## config.mk

```make
export PLATFORM = ihp-sg13g2
export DESIGN_NAME = bin2bcd_seq
export DESIGN_NICKNAME = d
export VERILOG_FILES = /design/src/rtl/bcd_pkg.sv /design/src/rtl/bcd_adj_row.sv /design/src/rtl/bin2bcd_seq.sv
export SDC_FILE = /design/constraint.sdc
export NUM_CORES = 1
export LEC_CHECK = 0
export CORE_MARGIN = 20
export CORE_UTILIZATION = 44
export CTS_CLUSTER_DIAMETER = 40
export DETAILED_ROUTE_END_ITERATION = 8
export DONT_BUFFER_PORTS = 1
export GPL_ROUTABILITY_DRIVEN = 0
export PLACE_DENSITY = 0.73
export RECOVER_POWER = 50
export SYNTH_ARGS = -nofsm -noshare
export SYNTH_HDL_FRONTEND = slang
export SYNTH_SLANG_ARGS = --single-unit
```

## constraint.sdc

```tcl
create_clock -name clk -period 1.62 [get_ports clk]
set_clock_uncertainty 0.2 [all_clocks]
set_input_delay 0.081 -clock clk [delete_from_list [all_inputs] [get_ports clk]]
set_output_delay 0.081 -clock clk [all_outputs]
set_load 0.02 [all_outputs]
```

## src/rtl/bcd_pkg.sv

```systemverilog
// Shared types, constants and helpers for the sequential binary-to-BCD converter.
// Optional leading-zero blanking is enabled by defining BIN2BCD_BLANK_EN.
package bcd_pkg;

  typedef enum logic [1:0] {
    IDLE  = 2'd0,
    SHIFT = 2'd1,
    DONE  = 2'd2
  } state_t;

  // Digit code the display driver renders as all segments off.
  localparam logic [3:0] BCD_BLANK = 4'hF;

  function automatic logic [3:0] bcd_digit_adj(input logic [3:0] d);
    return (d >= 4'd5) ? d + 4'd3 : d;
  endfunction

  // Decimal digits required to show 2**bin_w-1 without overflow.
  function automatic int digits_needed(input int bin_w);
    longint unsigned v;
    int n;
    v = (64'd1 << bin_w) - 64'd1;
    n = 0;
    do begin
      n = n + 1;
      v = v / 64'd10;
    end while (v != 64'd0);
    return n;
  endfunction

endpackage

```

## src/rtl/bcd_adj_row.sv

```systemverilog
// Combinational add-3 correction applied independently to every digit of the
// BCD accumulator; no carry propagates between digits.
module bcd_adj_row
  import bcd_pkg::*;
#(
  parameter int DIGITS = 3
) (
  input  logic [4*DIGITS-1:0] bcd_in,
  output logic [4*DIGITS-1:0] bcd_adj
);

  genvar gi;
  generate
    for (gi = 0; gi < DIGITS; gi++) begin : g_digit
      assign bcd_adj[4*gi +: 4] = bcd_digit_adj(bcd_in[4*gi +: 4]);
    end
  endgenerate

endmodule

```

## src/rtl/bin2bcd_seq.sv

```systemverilog
// Sequential double-dabble binary-to-packed-BCD converter with valid/ready on both sides.
// Define BIN2BCD_BLANK_EN to replace leading zero digits with the blank code.
module bin2bcd_seq
  import bcd_pkg::*;
#(
  parameter int BIN_W  = 8,
  parameter int DIGITS = 3
) (
  input  logic                clk,
  input  logic                rst,
  input  logic                in_valid,
  output logic                in_ready,
  input  logic [BIN_W-1:0]    in_bin,
  output logic                out_valid,
  input  logic                out_ready,
  output logic [4*DIGITS-1:0] out_bcd,
  output logic                out_ovf,
  output logic                busy
);

  localparam int BCD_W = 4 * DIGITS;
  localparam int CNT_W = $clog2(BIN_W);
  localparam logic [CNT_W-1:0] CNT_LAST = CNT_W'(BIN_W - 1);

  generate
    if (BIN_W < 4 || BIN_W > 32) begin : g_bad_bin_w
      $error("bin2bcd_seq: BIN_W=%0d outside legal range 4..32", BIN_W);
    end
    if (DIGITS < 1 || DIGITS > 10) begin : g_bad_digits
      $error("bin2bcd_seq: DIGITS=%0d outside legal range 1..10", DIGITS);
    end
    if (DIGITS < digits_needed(BIN_W)) begin : g_ovf_possible
      $info("bin2bcd_seq: DIGITS=%0d below %0d, large inputs will flag out_ovf",
            DIGITS, digits_needed(BIN_W));
    end
  endgenerate

  state_t             state_reg, state_next;
  logic [BIN_W-1:0]   bin_reg;
  logic [BCD_W-1:0]   bcd_reg;
  logic               ovf_reg;
  logic [CNT_W-1:0]   cnt_reg;
  logic [BCD_W-1:0]   out_bcd_reg;
  logic               out_ovf_reg;

  logic [BCD_W-1:0]       bcd_adj;
  logic [BCD_W+BIN_W-1:0] shift_word;
  logic [BCD_W-1:0]       bcd_shifted;
  logic [BIN_W-1:0]       bin_shifted;
  logic                   ovf_shifted;
  logic                   last_shift;
  logic [BCD_W-1:0]       result_bcd;

  bcd_adj_row #(
    .DIGITS (DIGITS)
  ) u_adj_row (
    .bcd_in  (bcd_reg),
    .bcd_adj (bcd_adj)
  );

  // Adjusted accumulator and remaining binary bits shift left as one word.
  assign shift_word  = {bcd_adj[BCD_W-2:0], bin_reg, 1'b0};
  assign bcd_shifted = shift_word[BCD_W+BIN_W-1:BIN_W];
  assign bin_shifted = shift_word[BIN_W-1:0];
  assign ovf_shifted = ovf_reg | bcd_adj[BCD_W-1];
  assign last_shift  = (cnt_reg == CNT_LAST);

`ifdef BIN2BCD_BLANK_EN
  // lead_zero[k]: digits k..DIGITS-1 are all zero. Digit 0 always shows.
  logic [DIGITS:1] lead_zero;
  assign lead_zero[DIGITS] = 1'b1;
  assign result_bcd[3:0]   = bcd_shifted[3:0];

  genvar gi;
  generate
    for (gi = DIGITS - 1; gi >= 1; gi--) begin : g_blank
      assign lead_zero[gi] = lead_zero[gi+1] & (bcd_shifted[4*gi +: 4] == 4'd0);
      assign result_bcd[4*gi +: 4] = (lead_zero[gi] && !ovf_shifted) ? BCD_BLANK
                                                                    : bcd_shifted[4*gi +: 4];
    end
  endgenerate
`else
  assign result_bcd = bcd_shifted;
`endif

  always_ff @(posedge clk or posedge rst) begin
    if (rst) begin
      state_reg <= IDLE;
    end else begin
      state_reg <= state_next;
    end
  end

  always_comb begin
    state_next = state_reg;
    in_ready   = 1'b0;
    out_valid  = 1'b0;
    busy       = 1'b0;
    case (state_reg)
      IDLE: begin
        in_ready = 1'b1;
        if (in_valid) begin
          state_next = SHIFT;
        end
      end
      SHIFT: begin
        busy = 1'b1;
        if (last_shift) begin
          state_next = DONE;
        end
      end
      DONE: begin
        out_valid = 1'b1;
        if (out_ready) begin
          state_next = IDLE;
        end
      end
      default: begin
        state_next = IDLE;
      end
    endcase
  end

  always_ff @(posedge clk or posedge rst) begin
    if (rst) begin
      bin_reg     <= '0;
      bcd_reg     <= '0;
      ovf_reg     <= 1'b0;
      cnt_reg     <= '0;
      out_bcd_reg <= '0;
      out_ovf_reg <= 1'b0;
    end else begin
      case (state_reg)
        IDLE: begin
          if (in_valid) begin
            bin_reg <= in_bin;
            bcd_reg <= '0;
            ovf_reg <= 1'b0;
            cnt_reg <= '0;
          end
        end
        SHIFT: begin
          bin_reg <= bin_shifted;
          bcd_reg <= bcd_shifted;
          ovf_reg <= ovf_shifted;
          cnt_reg <= cnt_reg + 1'b1;
          // Result registers load once and stay frozen for the whole DONE phase.
          if (last_shift) begin
            out_bcd_reg <= result_bcd;
            out_ovf_reg <= ovf_shifted;
          end
        end
        default: begin
        end
      endcase
    end
  end

  assign out_bcd = out_bcd_reg;
  assign out_ovf = out_ovf_reg;

endmodule

```

==> flow_metrics.env, run 1 <==
export IMPL_outcome="finished, final reports clean"
export IMPL_fmax_mhz=738
export IMPL_path_buf_inv=1
export IMPL_max_cap_viol_count=0
export IMPL_die_w_um=128
export IMPL_gr_usage_all_layers_pct=4.63
export IMPL_grt_pass1_vias=1390
export IMPL_layout_nets=224
export IMPL_diodes=0
export IMPL_synth_fp_nets=192
export IMPL_pwr_share_clk_pct=11.8
export IMPL_ant_nets=0
export IMPL_synth_compound_area_share_pct=14.5
export IMPL_drt_pass1_iterations=4
export IMPL_insertion_delay_ns=0.22
export IMPL_slowest_delay_ns=0.37
export IMPL_drc_errors=0
export IMPL_ys_seq_area_share_pct=56.1
export IMPL_intPower_uw=2530
export IMPL_cts_buffers=9
export IMPL_grt_pass1_wl_mm=8.27
export IMPL_switching_power_uw=941
export IMPL_yosysMostFrequentCell="dfrbpq_1"
export IMPL_fin_crit_ns=1.36
export IMPL_synth_area_leaders="dfrbpq_1 (56%), mux2_1 (10%), o21ai_1 (7.5%)"
export IMPL_timing_final_crit_share_pct=83.7
export IMPL_clock_path_buffers=2
export IMPL_seq_power_share_pct=63.1
export IMPL_clkTransAtPathRegs_ns=0.04
export IMPL_synthMuxAreaShare_pct=10.7
export IMPL_path_cells="o21ai_1 -> buf_2 -> mux2_1"
export IMPL_yosys_warnings=1
export IMPL_worst_slack_ns=0.265
export IMPL_dieHeight_um=128
export IMPL_finalPower_uw=3470
export IMPL_path_delay_family="compound AO/OA/AOI/OAI gates"
export IMPL_vias=1304
export IMPL_portBuffers=0
export IMPL_ctsResizeCount=0
export IMPL_wl_metal3_mm=2.33
export IMPL_h_tree_depth=3
export IMPL_ys_ff_latch=39
export IMPL_setup_viol_count_final=0
export IMPL_drt_iter0_drc=81
export IMPL_powerDensity_nw_per_um2=927
export IMPL_synth_top_cell_area_share_pct=56.1
export IMPL_synth_ff_type="dfrbpq_1"
export IMPL_cts_tree="built"
export IMPL_syn_area_um2=3400
export IMPL_post_drt_via_cell_ratio=6.18
export IMPL_num_tap_cells=0
export IMPL_max_slew_margin_pct=83.3
export IMPL_combPwrFrac_pct=25.1
export IMPL_num_rows=22
export IMPL_finalSetupTns_ns=0
export IMPL_worstMarginPinSlew_ns=0.418
export IMPL_worst_ep_required_time_ns=1.53
export IMPL_final_area_um2=3740
export IMPL_multi_input_area_um2=1260
export IMPL_synthTopCellsByCount="dfrbpq_1 (39), o21ai_1 (28), mux2_1 (19)"
export IMPL_hp_class="flip-flop to flip-flop"
export IMPL_synth_xor_xnor_area_share_pct=1.28
export IMPL_cp_start_kind="flip-flop"
export IMPL_post_place_ws_ns=0.286
export IMPL_core_region_area_um2=7260
export IMPL_nFillCells=396
export IMPL_root_buffer="buf_4"
export IMPL_cts_num_sinks=39
export IMPL_synthToLayoutAreaGrowth_pct=10.0
export IMPL_synth_comb_area_leader="compound AO/OA/AOI/OAI gates"
export IMPL_finalWirelength_mm=5.03
export IMPL_drive_gt1_share_pct=8.53
export IMPL_end_kind="flip-flop"
export IMPL_rsz0062_at_grt="no"
export IMPL_path_class="flip-flop to flip-flop"
export IMPL_wl_metal2_mm=2.64
export IMPL_p_leak_uw=0.245
export IMPL_final_util_pct=51.5
export IMPL_hpwl_mm=3.77
export IMPL_hold_viol_final=0
export IMPL_die_area_um2=16400
export IMPL_vdd_drop_max_uv=4980
export IMPL_post_drt_wl_per_cell_um=23.8
export IMPL_grt_max_degree=9
export IMPL_start_util_pct=46.9
export IMPL_synth_avg_cell_area_um2=18.9
export IMPL_yosys_area_share_simple_pct=10.6
export IMPL_synth_area_leader_cell="dfrbpq_1"
export IMPL_postCtsSetupBuffers=0
export IMPL_wl_metal4_um=52
export IMPL_p_sw_share_pct=27.1
export IMPL_io_pins=28
export IMPL_synth_distinct_cells=24
export IMPL_grt_ovfl_total=0
export IMPL_crit_slowest_cell="o21ai_1"
export IMPL_dpl_instance_area_um2=3420
export IMPL_postSynthCellCount=180
export IMPL_seq_area_um2=1910
export IMPL_arrival_ns=1.26
export IMPL_crit_fanout=8
export IMPL_drv_fanout=0
export IMPL_antenna_found_initial=0
export IMPL_finalMaxSlewViolations=0
==> metrics by stage <==
stage          hold slack, ns  std cells
3_3_place_gp         -0.00757        189
5_1_grt                 0.102        211
6_report               0.0906        211
3_5_place_dp          0.00293        189
2_1_floorplan         -0.0168        180
4_1_cts                0.0913        211
==> path summary, 6_finish.rpt <==
kind | from | endpoint | slack (ns) | cells past startpoint
setup / recovery | state_reg[0] | bin_reg[4] | 0.26 | 3
min in group asynchronous | rst | state_reg[1] | 0.28 | 2
setup reg to reg | state_reg[0] | bin_reg[4] | 0.26 | 3
hold / removal | bin_reg[0] | bin_reg[0] | 0.09 | 2
max in group asynchronous | rst | bin_reg[6] | 0.43 | 4
hold reg to reg | bin_reg[0] | bin_reg[0] | 0.09 | 2
==> power groups by stage <==
stage	clock [uW]	sequential, uW	combinational (uW)
floorplan	0	2130	773
finish	411	2190	872
detailed placement	0	2220	858
CTS	427	2200	879
global route	460	2240	988
global placement	0	2220	840
==> layout make-up <==
cell class              instances  share of cell area (%)
clock buffers                   9                    3.49
repair buffers                 29                    9.50
inverters                      15                    2.23
flip-flops and latches         39                    51.0
clock inverters                 1                   0.145
multi-input cells             118                    33.6
==> tightest hold or removal path: stages, from the launching register on <==
cell	delay, ns
dfrbpq_1	0.18
nand2_1	0.04
nand2_1	0.04
==> cell usage in the layout, fill, tap and decap left out <==
master         instances
buf_1                 13
nand3_1                1
nor2b_1                4
buf_4                  9
buf_2                  2
a21oi_1               13
buf_8                  2
mux2_1                19
inv_1                 15
a22oi_1                9
xnor2_1                3
nand2_1               12
dlygate4sd3_1         12
nand2b_1               3
a21o_1                 2
dfrbpq_1              39
nor3_2                 1
inv_2                  1
mux2_2                 1
nor2_1                13
o21ai_1               28
nor3_1                 4
and2_1                 1
or2_1                  2
nand2_2                1
or2_2                  1
==> what timing repair did <==
| item | CTS | global route |
|---|---|---|
| setup endpoints to repair | 0 | 0 |
| hold endpoints to repair | 15 | 0 |
| hold buffers | 12 | 0 |
==> metal layers <==
metal / global-route usage [%] / part of all wire (%) / vias to the layer above
Metal1: - / - / 709
Metal2: 11.2 / 52 / 578
Metal3: 7.70 / 46 / 15
Metal4: 0 / 1.0 / 2
Metal5: 0 / 0.060 / -
==> logic make-up after synthesis <==
kind of cell    Yosys count
simple gates             43
buf+inv                  23
flops                    39
mux                      20
xor+xnor                  3
compound gates           52
Power figures use the tool's default switching activity.
==> inputs of run 2 (changes only) <==
==> constraint.sdc (replaced) <==
create_clock -name clk -period 1.3 [get_ports clk]
set_clock_uncertainty 0.2 [all_clocks]
set_input_delay 0.065 -clock clk [delete_from_list [all_inputs] [get_ports clk]]
set_output_delay 0.065 -clock clk [all_outputs]
set_load 0.02 [all_outputs]
==> run 2 against run 1 <==
Sequential power up 25%; sequential cell count unchanged; utilization rose by 0.35 points; wire length grew 3.8%; largest cell class unchanged; largest power group unchanged.
==> flow_metrics.env, run 2 (synthesized netlist as in run 1, its figures left out) <==
export IMPL_num_rows=22
export IMPL_rsz0062_at_grt="no"
export IMPL_clkTransAtPathRegs_ns=0.04
export IMPL_h_tree_depth=3
export IMPL_drv_fanout=0
export IMPL_worstMarginPinSlew_ns=0.280
export IMPL_fmax_mhz=824
export IMPL_path_cells="inv_1 -> o21ai_1 -> buf_4 -> mux2_1"
export IMPL_path_buf_inv=2
export IMPL_outcome="finished, final reports clean"
export IMPL_wl_metal3_mm=2.30
export IMPL_finalMaxSlewViolations=0
export IMPL_fin_crit_ns=1.21
export IMPL_hp_class="input port to flip-flop"
export IMPL_min_to="bcd_reg[11]"
export IMPL_grt_pass1_wl_mm=8.24
export IMPL_finalSetupTns_ns=0
export IMPL_max_slew_margin_pct=88.8
export IMPL_vdd_drop_max_uv=6070
export IMPL_slowest_delay_ns=0.26
export IMPL_ant_nets=0
export IMPL_core_region_area_um2=7260
export IMPL_post_drt_via_cell_ratio=6.13
export IMPL_grt_ovfl_total=0
export IMPL_holdPathStages=3
export IMPL_timing_final_crit_share_pct=93.3
export IMPL_crit_fanout=8
export IMPL_end_kind="flip-flop"
export IMPL_postCtsSetupBuffers=0
export IMPL_post_drt_wl_per_cell_um=24.3
export IMPL_final_cell_mix="dfrbpq_1 (38), o21ai_1 (28), mux2_1 (19)"
export IMPL_io_pins=28
export IMPL_hpwl_mm=3.91
export IMPL_dieHeight_um=128
export IMPL_vias=1317
export IMPL_hold_viol_final=0
export IMPL_ff2ff_path_depth=4
export IMPL_start_util_pct=46.9
export IMPL_portBuffers=0
export IMPL_worst_ep_required_time_ns=1.21
export IMPL_grt_pass1_vias=1329
export IMPL_die_area_um2=16400
export IMPL_drc_errors=0
export IMPL_worstHoldStart="in_valid"
export IMPL_path_delay_family="buffers and inverters"
export IMPL_gr_usage_all_layers_pct=4.65
export IMPL_wl_metal4_um=98
export IMPL_arrival_ns=1.12
export IMPL_r2r_end="bin_reg[1]"
export IMPL_cp_start_kind="flip-flop"
export IMPL_finalPower_uw=4350
export IMPL_setup_viol_count_final=0
export IMPL_cts_tree="built"
export IMPL_wl_metal2_mm=2.82
export IMPL_path_class="flip-flop to flip-flop"
export IMPL_diodes=0
export IMPL_max_cap_viol_count=0
export IMPL_layout_nets=228
export IMPL_synthToLayoutAreaGrowth_pct=10.8
export IMPL_drt_pass1_iterations=4
export IMPL_grt_max_degree=9
export IMPL_final_common_cell="dfrbpq_1"
export IMPL_drive_gt1_share_pct=10.2
export IMPL_cts_buffers=9
export IMPL_insertion_delay_ns=0.22
export IMPL_r2r_start="state_reg[1]"
export IMPL_clock_path_buffers=2
export IMPL_cts_num_sinks=39
export IMPL_crit_slowest_cell="dfrbpq_1"
export IMPL_finalWirelength_mm=5.22
export IMPL_antenna_found_initial=0
export IMPL_powerDensity_nw_per_um2=1150
export IMPL_p_leak_uw=0.240
export IMPL_drt_iter0_drc=52
export IMPL_root_buffer="buf_4"
export IMPL_r2r_slack_ns=0.09
export IMPL_num_tap_cells=0
export IMPL_die_w_um=128
-- run 2: changes by cell type in the layout (fill, tap and decap cells not counted), sizes merged --
cell	change
buf	+4
-- run 2: final cells by class --
class	count	area, um^2
Fill cell	404	3490
Sequential cell	39	1910
Multi-Input combinational cell	118	1260
Timing Repair Buffer	33	376
Clock buffer	9	131
Inverter	15	83.5
Clock inverter	1	5.44
-- run 2: stage by stage --
stage / area, um^2 / hold WS [ns] / utilization [%] / setup slack [ns] / cells
5_1_grt: 3770 / 0.0230 / 51.9 / 0.000764 / 215
4_1_cts: 3780 / 0.00593 / 52.0 / 0.0546 / 215
3_3_place_gp: 3450 / -0.0270 / 47.5 / 0.112 / 193
6_report: 3770 / 0.0172 / 51.9 / 0.0871 / 215
3_5_place_dp: 3450 / -0.0161 / 47.5 / 0.0623 / 193
2_1_floorplan: 3400 / -0.0328 / - / 0.148 / 180
-- run 2: how the worst max path moves through the flow --
| stage | from | endpoint | slack [ns] | cells after the start |
|---|---|---|---|---|
| 6_report | state_reg[1] | bin_reg[1] | 0.09 | 4 |
| 3_3_place_gp | state_reg[1] | bin_reg[7] | 0.11 | 6 |
| 2_1_floorplan | rst | bcd_reg[0] | 0.15 | 1 |
| 5_1_grt | state_reg[1] | busy | 0.0008 | 4 |
| 4_1_cts | state_reg[1] | busy | 0.05 | 4 |
| 3_5_place_dp | state_reg[1] | bin_reg[1] | 0.06 | 4 |
-- run 2: power breakdown --
group / switching (uW) / internal, uW
combinational: 532 / 573
sequential: 400 / 2340
clock: 247 / 255
-- run 2: routing by layer --
| layer | global-route usage (%) | vias to the layer above | share of wire (%) |
|---|---|---|---|
| Metal5 | 0 | - | 0 |
| Metal4 | 0 | 0 | 1.9 |
| Metal3 | 7.53 | 23 | 44 |
| Metal2 | 11.6 | 573 | 54 |
| Metal1 | - | 721 | - |
-- run 2: timing repair --
action | 4_1_cts | 5_1_grt
resized for setup | 1 | 3
cloned | 0 | 0
hold endpoints to repair | 18 | 0
setup endpoints to repair | 1 | 7
hold buffers | 12 | 0
-- run 2: worst reg2reg max path: stages (launching register included) --
cell and delay [ns]:
dfrbpq_1 0.26, inv_1 0.11, o21ai_1 0.15, buf_4 0.21, mux2_1 0.17
==> inputs of run 3 (changes only) <==
--- a/config.mk
+++ b/config.mk
@@ -6,13 +6,14 @@
 export NUM_CORES = 1
 export LEC_CHECK = 0
 export CORE_MARGIN = 20
-export CORE_UTILIZATION = 44
-export CTS_CLUSTER_DIAMETER = 40
+export CORE_UTILIZATION = 54
+export CTS_CLUSTER_DIAMETER = 30
 export DETAILED_ROUTE_END_ITERATION = 8
 export DONT_BUFFER_PORTS = 1
 export GPL_ROUTABILITY_DRIVEN = 0
-export PLACE_DENSITY = 0.73
+export PLACE_DENSITY = 0.85
 export RECOVER_POWER = 50
+export SLEW_MARGIN = 20
 export SYNTH_ARGS = -nofsm -noshare
 export SYNTH_HDL_FRONTEND = slang
 export SYNTH_SLANG_ARGS = --single-unit
==> run 3 against run 2 <==
Maximum frequency shrank 3.3%; sequential power about the same; worst hold slack better by 0.065 ns; cell area shrank 0.29%; cell count did not move; utilization is 11 points higher.
==> flow_metrics.env, run 3 (synthesized netlist as in run 1, its figures left out) <==
export IMPL_worstHoldStart="bin_reg[0]"
export IMPL_setup_viol_count_final=0
export IMPL_cp_start_kind="input port"
export IMPL_cts_tree="built"
export IMPL_post_drt_via_cell_ratio=6.70
export IMPL_antenna_found_initial=0
export IMPL_final_cell_mix="dfrbpq_1 (39), o21ai_1 (28), mux2_1 (19)"
export IMPL_io_pins=28
export IMPL_drt_iter0_drc=152
export IMPL_vdd_drop_max_uv=8750
export IMPL_ff2ff_path_depth=4
export IMPL_post_place_ws_ns=0.0690
export IMPL_insertion_delay_ns=0.22
export IMPL_finalMaxSlewViolations=0
export IMPL_r2r_start="state_reg[1]"
export IMPL_die_w_um=119
export IMPL_crit_fanout=8
export IMPL_hp_class="flip-flop to flip-flop"
export IMPL_worst_ep_required_time_ns=1.14
export IMPL_path_class="input port to asynchronous set/reset pin"
export IMPL_die_area_um2=14300
export IMPL_post_drt_wl_per_cell_um=27.0
export IMPL_startpoint="rst"
export IMPL_cts_num_sinks=39
export IMPL_rsz0062_at_grt="yes"
export IMPL_num_rows=20
export IMPL_final_common_cell="dfrbpq_1"
export IMPL_drc_errors=0
export IMPL_grt_max_degree=9
export IMPL_r2r_slack_ns=0.05
export IMPL_core_region_area_um2=5990
export IMPL_max_cap_viol_count=0
export IMPL_hpwl_mm=4.29
export IMPL_drt_pass1_iterations=4
export IMPL_vias=1441
export IMPL_dieHeight_um=119
export IMPL_start_util_pct=56.8
export IMPL_fmax_mhz=797
export IMPL_cts_buffers=9
export IMPL_root_buffer="buf_4"
export IMPL_max_slew_margin_pct=87.9
export IMPL_grt_ovfl_total=0
export IMPL_ant_nets=0
export IMPL_worstMarginPinSlew_ns=0.304
export IMPL_end_kind="asynchronous set/reset pin"
export IMPL_clkTransAtPathRegs_ns=0.04
export IMPL_r2r_end="bin_reg[1]"
export IMPL_outcome="finished, final reports clean"
export IMPL_powerDensity_nw_per_um2=1170
export IMPL_portBuffers=0
export IMPL_grt_pass1_vias=1405
export IMPL_finalSetupTns_ns=0
export IMPL_worst_slack_ns=0.0456
export IMPL_finalWirelength_mm=5.81
export IMPL_place_inst=192
export IMPL_layout_nets=228
export IMPL_layoutNonFillerInstCount=215
export IMPL_drive_gt1_share_pct=9.77
export IMPL_whs_ns=0.0819
export IMPL_final_util_pct=62.8
export IMPL_min_to="bin_reg[0]"
export IMPL_clock_path_buffers=2
export IMPL_gr_usage_all_layers_pct=6.04
export IMPL_num_tap_cells=0
export IMPL_arrival_ns=1.08
export IMPL_holdPathStages=2
export IMPL_p_leak_uw=0.162
export IMPL_timing_final_crit_share_pct=96.5
export IMPL_fin_crit_ns=1.25
export IMPL_h_tree_depth=3
export IMPL_synthToLayoutAreaGrowth_pct=10.4
export IMPL_diodes=0
export IMPL_hold_viol_final=0
export IMPL_grt_pass1_wl_mm=9.44
export IMPL_drv_fanout=0
==> run 3: changes by cell type in the layout (fill, tap and decap cells not counted) <==
cell | previous run | this run
dfrbpq_1 | 38 | 39
buf_2 | 3 | 4
nor2_2 | 0 | 1
buf_4 | 12 | 10
buf_1 | 15 | 16
nor2_1 | 13 | 12
dfrbpq_2 | 1 | 0
==> run 3: routing by layer <==
metal / vias to the layer above / GRT usage [%] / routed length [um]
Metal5: - / 0 / 7
Metal4: 2 / 0 / 156
Metal3: 36 / 8.05 / 2270
Metal2: 686 / 17.4 / 3380
Metal1: 717 / - / -
==> run 3: report_power, final <==
part           internal (uW)  switching [uW]  total [uW]
combinational            566             576        1140
sequential              2340             420        2760
clock                    256             260         516
==> run 3: worst max-delay path, cell delays in order <==
cell	delay [ns]
dlygate4sd3_1	0.37
inv_1	0.16
buf_1	0.24
buf_1	0.25
==> run 3: worst max path at each step <==
| stage | end | slack (ns) | cells past startpoint |
|---|---|---|---|
| 2_1_floorplan | bcd_reg[0] | 0.15 | 1 |
| 3_3_place_gp | bin_reg[1] | 0.11 | 4 |
| 3_5_place_dp | bcd_reg[8] | 0.07 | 5 |
| 4_1_cts | busy | 0.04 | 4 |
| 5_1_grt | bin_reg[6] | -0.01 | 4 |
| 6_report | out_bcd[7] | 0.05 | 4 |
==> run 3: area by class of cell <==
cell class	count	area [um^2]
inverters	15	83.5
clock inverters	1	5.44
fillers	293	2230
repair buffers	33	363
flip-flops and latches	39	1910
clock buffers	9	131
multi-input cells	118	1270
==> run 3: metrics by stage <==
step,area [um^2],power (uW)
3_5_place_dp,3430,3870
6_report,3760,4410
3_3_place_gp,3430,3770
2_1_floorplan,3400,3620
5_1_grt,3760,4660
4_1_cts,3760,4400
==> run 3: timing repair <==
item,4_1_cts,5_1_grt
setup buffers,0,1
endpoints found under the hold margin,17,0
setup endpoints to repair,0,14
gates resized for setup,0,4
hold buffers,12,0
